===== src/rtl/hazard_detection_unit.sv =====
`default_nettype none
// ============================================================================
// Module      : hazard_detection_unit
// Description : ID-stage load-use hazard detector. Compares the destination
//               register of a load sitting in ID/EX against both source
//               registers of the instruction in IF/ID. It raises a
//               combinational stall and derives the PC hold, IF/ID hold and
//               ID/EX bubble strobes from it. It also keeps a registered copy
//               of the stall, plus optional performance counters that exist
//               only when the macro HDU_PERF_COUNTERS_EN is defined.
// Revision    : 1.0 - initial release
// ============================================================================
module hazard_detection_unit #(
  parameter int REG_ADDR_W = 5,
  parameter int CNT_W      = 32
) (
  input  logic                  clk,
  input  logic                  rst,
  input  logic                  idex_memread,
  input  logic [REG_ADDR_W-1:0] idex_rd,
  input  logic [REG_ADDR_W-1:0] ifid_rs1,
  input  logic [REG_ADDR_W-1:0] ifid_rs2,
  output logic                  stall,
  output logic                  pc_write,
  output logic                  ifid_write,
  output logic                  idex_bubble,
  output logic [1:0]            hazard_src,
  output logic                  stall_d,
  output logic [CNT_W-1:0]      stall_cycles,
  output logic [CNT_W-1:0]      load_use_events
);

  localparam logic [REG_ADDR_W-1:0] c_REG_ZERO = '0;

  // Comparator results. They are qualified by the load flag and by a
  // non-zero rd further down, so that x0 can never produce a hazard.
  logic w_rd_nonzero;
  logic w_rs1_hit;
  logic w_rs2_hit;
  logic w_stall;

  // Register-match comparators. They are purely combinational and do not
  // depend on clk or rst, so they stay valid even while the unit is held
  // in reset.
  always_comb begin
    w_rd_nonzero = (idex_rd != c_REG_ZERO);
    w_rs1_hit    = (idex_rd == ifid_rs1);
    w_rs2_hit    = (idex_rd == ifid_rs2);
  end

  // Hazard decision and the derived pipeline-control strobes. The load
  // flag is ANDed in directly with no masking, so an unknown load flag
  // propagates to stall.
  always_comb begin
    w_stall       = idex_memread & w_rd_nonzero & (w_rs1_hit | w_rs2_hit);
    stall         = w_stall;
    pc_write      = ~w_stall;
    ifid_write    = ~w_stall;
    idex_bubble   = w_stall;
    hazard_src    = 2'b00;
    hazard_src[0] = w_stall & w_rs1_hit;
    hazard_src[1] = w_stall & w_rs2_hit;
  end

  // Previous-cycle stall. This flop also provides the edge reference that
  // the event counter uses.
  logic stall_prev_q;

  // Capture stall on every rising edge. Reset clears it asynchronously.
  always_ff @(posedge clk or posedge rst) begin
    if (rst) begin
      stall_prev_q <= 1'b0;
    end else begin
      stall_prev_q <= w_stall;
    end
  end

  assign stall_d = stall_prev_q;

`ifdef HDU_PERF_COUNTERS_EN
  logic [CNT_W-1:0] stall_cycles_q;
  logic [CNT_W-1:0] stall_cycles_d;
  logic [CNT_W-1:0] load_use_events_q;
  logic [CNT_W-1:0] load_use_events_d;
  logic             w_stall_rise;

  // Next-state logic for the counters. Stall cycles count every stalled
  // edge. Events count only the first edge of a stall run. Both counters
  // wrap naturally at 2^CNT_W.
  always_comb begin
    stall_cycles_d    = stall_cycles_q;
    load_use_events_d = load_use_events_q;
    w_stall_rise      = w_stall & ~stall_prev_q;
    if (w_stall) begin
      stall_cycles_d = stall_cycles_q + {{(CNT_W-1){1'b0}}, 1'b1};
    end
    if (w_stall_rise) begin
      load_use_events_d = load_use_events_q + {{(CNT_W-1){1'b0}}, 1'b1};
    end
  end

  // Counter registers. Reset clears them immediately, even in the middle
  // of a stall.
  always_ff @(posedge clk or posedge rst) begin
    if (rst) begin
      stall_cycles_q    <= '0;
      load_use_events_q <= '0;
    end else begin
      stall_cycles_q    <= stall_cycles_d;
      load_use_events_q <= load_use_events_d;
    end
  end

  assign stall_cycles    = stall_cycles_q;
  assign load_use_events = load_use_events_q;
`else
  // The counters are compiled out, so both outputs are tied to zero.
  assign stall_cycles    = '0;
  assign load_use_events = '0;
`endif

endmodule
`default_nettype wire


===== config.mk =====
export PLATFORM = asap7
export DESIGN_NAME = hazard_detection_unit
export DESIGN_NICKNAME = d
export VERILOG_FILES = /design/src/rtl/hazard_detection_unit.sv
export SDC_FILE = /design/constraint.sdc
export NUM_CORES = 1
export LEC_CHECK = 0
export CAP_MARGIN = 10
export CORE_AREA = 1 1 5.2 5.4
export CORNER = WC
export CTS_CLUSTER_SIZE = 20
export DETAILED_ROUTE_END_ITERATION = 8
export DIE_AREA = 0 0 6.2 6.4
export DONT_BUFFER_PORTS = 1
export GPL_TIMING_DRIVEN = 0
export PLACE_DENSITY = 0.66
export SLEW_MARGIN = 10
export SYNTH_ARGS = -nofsm -noshare
export SYNTH_HDL_FRONTEND = slang
export SYNTH_SLANG_ARGS = --single-unit

===== constraint.sdc =====
# times in ps, capacitances in fF
create_clock -name clk -period 590 [get_ports clk]
set_input_delay 118 -clock clk [delete_from_list [all_inputs] [get_ports clk]]
set_output_delay 118 -clock clk [all_outputs]
set_load 3 [all_outputs]

==> results.ini, run 1 <==
[floorplan]
fp.dieW_um = 6.20
std_cell_rows = 16
dieArea_sq_um = 39.7
ios = 89
start_util = 0.463
fp.dieH_um = 6.40
core_area_sq_um = 18.0

[final_layout]
largest_reg_flops = 1
drive_gt1_frac = 0.493
area_growth_pct = 44.4
layout_common_cells = BUFx2 (66), TIELOx1 (64), XNOR2x1 (7)
final_common_cell = BUFx2
fin_nets = 172
layout.cells.non_filler = 184
antenna_cells = 0

[sta]
fin_crit_sh = 0.722
max_slew.worst_pin.slew_ps = 68.3
clock.fmax_mhz = 2350
min_period_ps = 426
final-max-slew-violation-count = 0
hold_viol_final = 0
rsz0062_at_grt = false
fin_setup_tns_ps = 0
slew_headroom = 0.787
setup_viol = 0

[placed_design]
post-dp-hpwl_um = 191
port_buffers = 0
dp_cells = 184
place_congestion = 0.573

[worst_setup_path]
cp_data_arrival_time_ps = 308
crit_type = in2out
cp-start-kind = primary input
end_kind = primary output
slowest_delay_ps = 56
crit_chain = XNOR2x2 -> AND5x2 -> OA21x2 -> BUFx2
cp.required_ps = 472
cp_max_fo = 3
crit_slowest_cell = AND5x2

[synth]
synth-simple-area-share = 0.111
synth_comb_area_leader = buffers and inverters
syn_inst = 89
ys_ff_latch = 1
netlist.area_leader.share = 0.579
synth_compound_area_frac = 0.0386
yosysTopAreaCell = BUFx2
synthXorXnorAreaFrac = 0.205
yosysSeqAreaShare = 0.0456
ys_warn_count = 1
synth.top_cells.by_area = BUFx2 (58%), XNOR2x1 (15%), AND5x2 (7.0%), XNOR2x2 (5.8%), DFFASRHQNx1 (4.6%)
synth_area_sq_um = 8.31
avgSynthCellArea_sq_um = 0.0934
synth_fa_ha_area_frac = 0
synth_cell_types = 13

[global_routing]
grt_max_degree = 5
grt_use_m4 = 0.0874
grt_pass1_vias = 603
busiest_layer = M4
grt_usage = 0.0506
grtUsagem2 = 0.0513
overflow = 0
grt_pass1_wl_um = 254
m3_usage = 0.0843

[routing]
drt_iter0_drc = 9
ant_nets = 0
vias = 619
viasPerCell = 3.36
totalWireLength_um = 182
wl_per_cell_um = 0.989
drc_errors = 0
first_pass_iters = 2

[run_status]
outcome = completed

[clock_tree]
cts_setup_buffers = 0
hold_buffers = 0
path_clk_slew_ps = 0.3
cts_resized = 0

[flow_run]
drv_cap = 0

[min_path]
hp-class = in2async

[pwr]
peakVddDrop_uv = 413
p_total_uw = 17.2
power_density_nw_per_um2 = 1430
leakagePower_uw = 0.182

-- cell families after synthesis --
logic type	count (synthesis)
xor gates and xnor gates	10
other	2
and+or+nand+nor	5
DFF	1
buffers and inverters	68
AOI/OAI and AO/OA	3
-- layout make-up --
class	count	area, sq um
buffer	66	4.81
fill	136	5.96
inverter	2	0.0875
multi-input combinational	18	2.95
sequential	1	0.379
tap	32	0.933
tie	65	2.84
-- power breakdown --
group	switching (uW)	internal (uW)	total (uW)
Sequential	0.0166	0.999	1.02
Combinational	9.42	6.56	16.2
Clock	0	0	0
Total	9.43	7.56	17.2
-- metrics by stage --
stage	worst slack [ps]	area, sq um	util	hold slack [ps]
2_1_floorplan	170	11.1	-	95.9
3_3_place_gp	163	12.0	0.668	96.3
3_5_place_dp	163	12.0	0.668	96.3
4_1_cts	163	12.0	0.668	96.3
5_1_grt	160	12.0	0.668	97.4
6_report	164	12.0	0.668	96.1
-- how the worst max path moves through the flow --
stage / from / endpoint / slack [ps] / depth (start not counted)
after floorplan: idex_rd[4] / stall / 170 / 4
after global placement: idex_rd[4] / stall / 163 / 4
after detailed placement: idex_rd[4] / stall / 163 / 4
after CTS: idex_rd[4] / stall / 163 / 4
after global routing: idex_rd[4] / stall / 160 / 4
final: idex_rd[4] / stall / 164 / 4
-- cell usage after synthesis --
library cell	n
OR4x1	1
AND2x4	1
BUFx2	66
TIEHIx1	1
AND5x2	2
INVx1	2
TIELOx1	1
DFFASRHQNx1	1
OA21x2	2
AND2x2	1
XNOR2x2	3
XNOR2x1	7
OAI21x1	1
-- routing by layer --
metal,part of all wire,routed length (um)
M2,0.15,27
M4,0.35,63
M5,0.14,26
M7,0,0
M3,0.35,64
M6,0,0
-- critical path, delay by kind of cell --
kind	cells	cell delay, ps
AO/OA/AOI/OAI	1	49
XOR/XNOR	1	41
buffers and inverters	1	43
AND/OR/NAND/NOR	1	56
(Power assumes the default switching activity.)
==> inputs of run 2 (changes only) <==
Settings changed: PLACE_DENSITY 0.66 to 0.68.
Clock period 590 ps to 380 ps, I/O delays scaled along.
==> results.ini, run 2 (synthesized netlist as in run 1, its figures left out) <==
[placed_design]
place_congestion = 0.584  ; was 0.573
port_buffers = 0  ; unchanged
placed_area_sq_um = 12.0  ; unchanged
post-dp-hpwl_um = 185  ; was 191 um

[worst_setup_path]
crit_type = in2out  ; unchanged
end_kind = primary output  ; unchanged
cp.required_ps = 304  ; was 472 ps
cp_data_arrival_time_ps = 266  ; was 308 ps
cp_max_fo = 3  ; unchanged
cp-start-kind = primary input  ; unchanged

[final_layout]
fin_nets = 172  ; unchanged
fillCellCount = 116  ; was 136
area_growth_pct = 44.4  ; unchanged
final_common_cell = BUFx2  ; unchanged
antenna_cells = 0  ; unchanged
design_area_sq_um = 12.0  ; unchanged
layout_common_cells = BUFx2 (66), TIELOx1 (64), XNOR2x1 (7)  ; unchanged
regArea_sq_um = 0.379  ; unchanged
drive_gt1_frac = 0.493  ; unchanged
multi_input_area_sq_um = 2.95  ; unchanged
largest_reg_flops = 1  ; unchanged

[floorplan]
core_area_sq_um = 18.0  ; unchanged
std_cell_rows = 16  ; unchanged
ios = 89  ; unchanged
fp.dieH_um = 6.40  ; unchanged
start_util = 0.463  ; unchanged
dieArea_sq_um = 39.7  ; unchanged
fp.dieW_um = 6.20  ; unchanged

[sta]
fin_crit_sh = 0.899
final-max-slew-violation-count = 0  ; unchanged
clock.fmax_mhz = 2930
slew_headroom = 0.786  ; was 0.787
fin_setup_tns_ps = 0  ; unchanged
min_period_ps = 342
hold_viol_final = 0  ; unchanged
setup_viol = 0  ; unchanged
max_slew.worst_pin.slew_ps = 68.5  ; was 68.3 ps
rsz0062_at_grt = false  ; unchanged

[routing]
drc_errors = 0  ; unchanged
first_pass_iters = 2  ; unchanged
drt_iter0_drc = 2  ; was 9
vias = 610  ; was 619
viasPerCell = 3.32  ; was 3.36
ant_nets = 0  ; unchanged
wl_per_cell_um = 0.951  ; was 0.989 um
totalWireLength_um = 175  ; was 182 um

[run_status]
outcome = completed  ; unchanged

[clock_tree]
cts_setup_buffers = 0  ; unchanged
hold_buffers = 0  ; unchanged
path_clk_slew_ps = 0.2  ; was 0.3 ps
cts_resized = 0  ; unchanged

[global_routing]
grtUsagem2 = 0.0595  ; was 0.0513
grt_usage = 0.0480  ; was 0.0506
grt_pass1_vias = 577  ; was 603
grt_max_degree = 5  ; unchanged
grt_pass1_wl_um = 242  ; was 254 um
overflow = 0  ; unchanged
grt_use_m4 = 0.0658  ; was 0.0874
m3_usage = 0.0803  ; was 0.0843
busiest_layer = M3  ; was M4

[pwr]
p_total_uw = 26.5  ; was 17.2 uW
power_density_nw_per_um2 = 2210  ; was 1430 nW/um^2
peakVddDrop_uv = 739  ; was 413 uV
leakagePower_uw = 0.182  ; unchanged

[min_path]
hp-class = in2async  ; unchanged

[flow_run]
drv_cap = 0  ; unchanged

run 2: area by class of cell:
class                      instances  share of cell area
buffer                            66               0.401
inverter                           2             0.00729
multi-input combinational         18               0.245
sequential                         1              0.0316
tap                               32              0.0778
tie                               65               0.237
run 2: worst max-delay path: stages:
cell,delay (ps)
XNOR2x2,41
AND5x2,56
OA21x2,49
BUFx2,43
run 2: path summary, 6_finish.rpt:
kind	startpoint	slack, ps	end
worst max-delay path	idex_rd[4]	38	stall
worst min-delay path	rst	54	stall_d
max in group asynchronous	rst	313	stall_d
min in group clk	idex_memread	126	stall_d
run 2: layer usage:
layer,routed length [um],part of all wire
M2,36,0.21
M3,61,0.35
M4,48,0.27
M5,28,0.16
M6,0,0
M7,0,0
run 2: power breakdown:
| group | internal, uW | total (uW) | leakage, uW | switching, uW |
|---|---|---|---|---|
| logic | 10.2 | 25.0 | 0.180 | 14.6 |
| registers | 1.55 | 1.58 | 0.00183 | 0.0256 |
| clock network | 0 | 0 | 0 | 0 |
run 2: stage by stage:
step                worst slack (ps)  instances  hold slack [ps]   util
floorplan                       43.6        152             53.9      -
global placement                37.5        184             54.2  0.668
detailed placement              36.8        184             54.6  0.668
CTS                             36.8        184             54.7  0.668
global route                    32.2        184             55.1  0.668
finish                          38.3        184             54.2  0.668
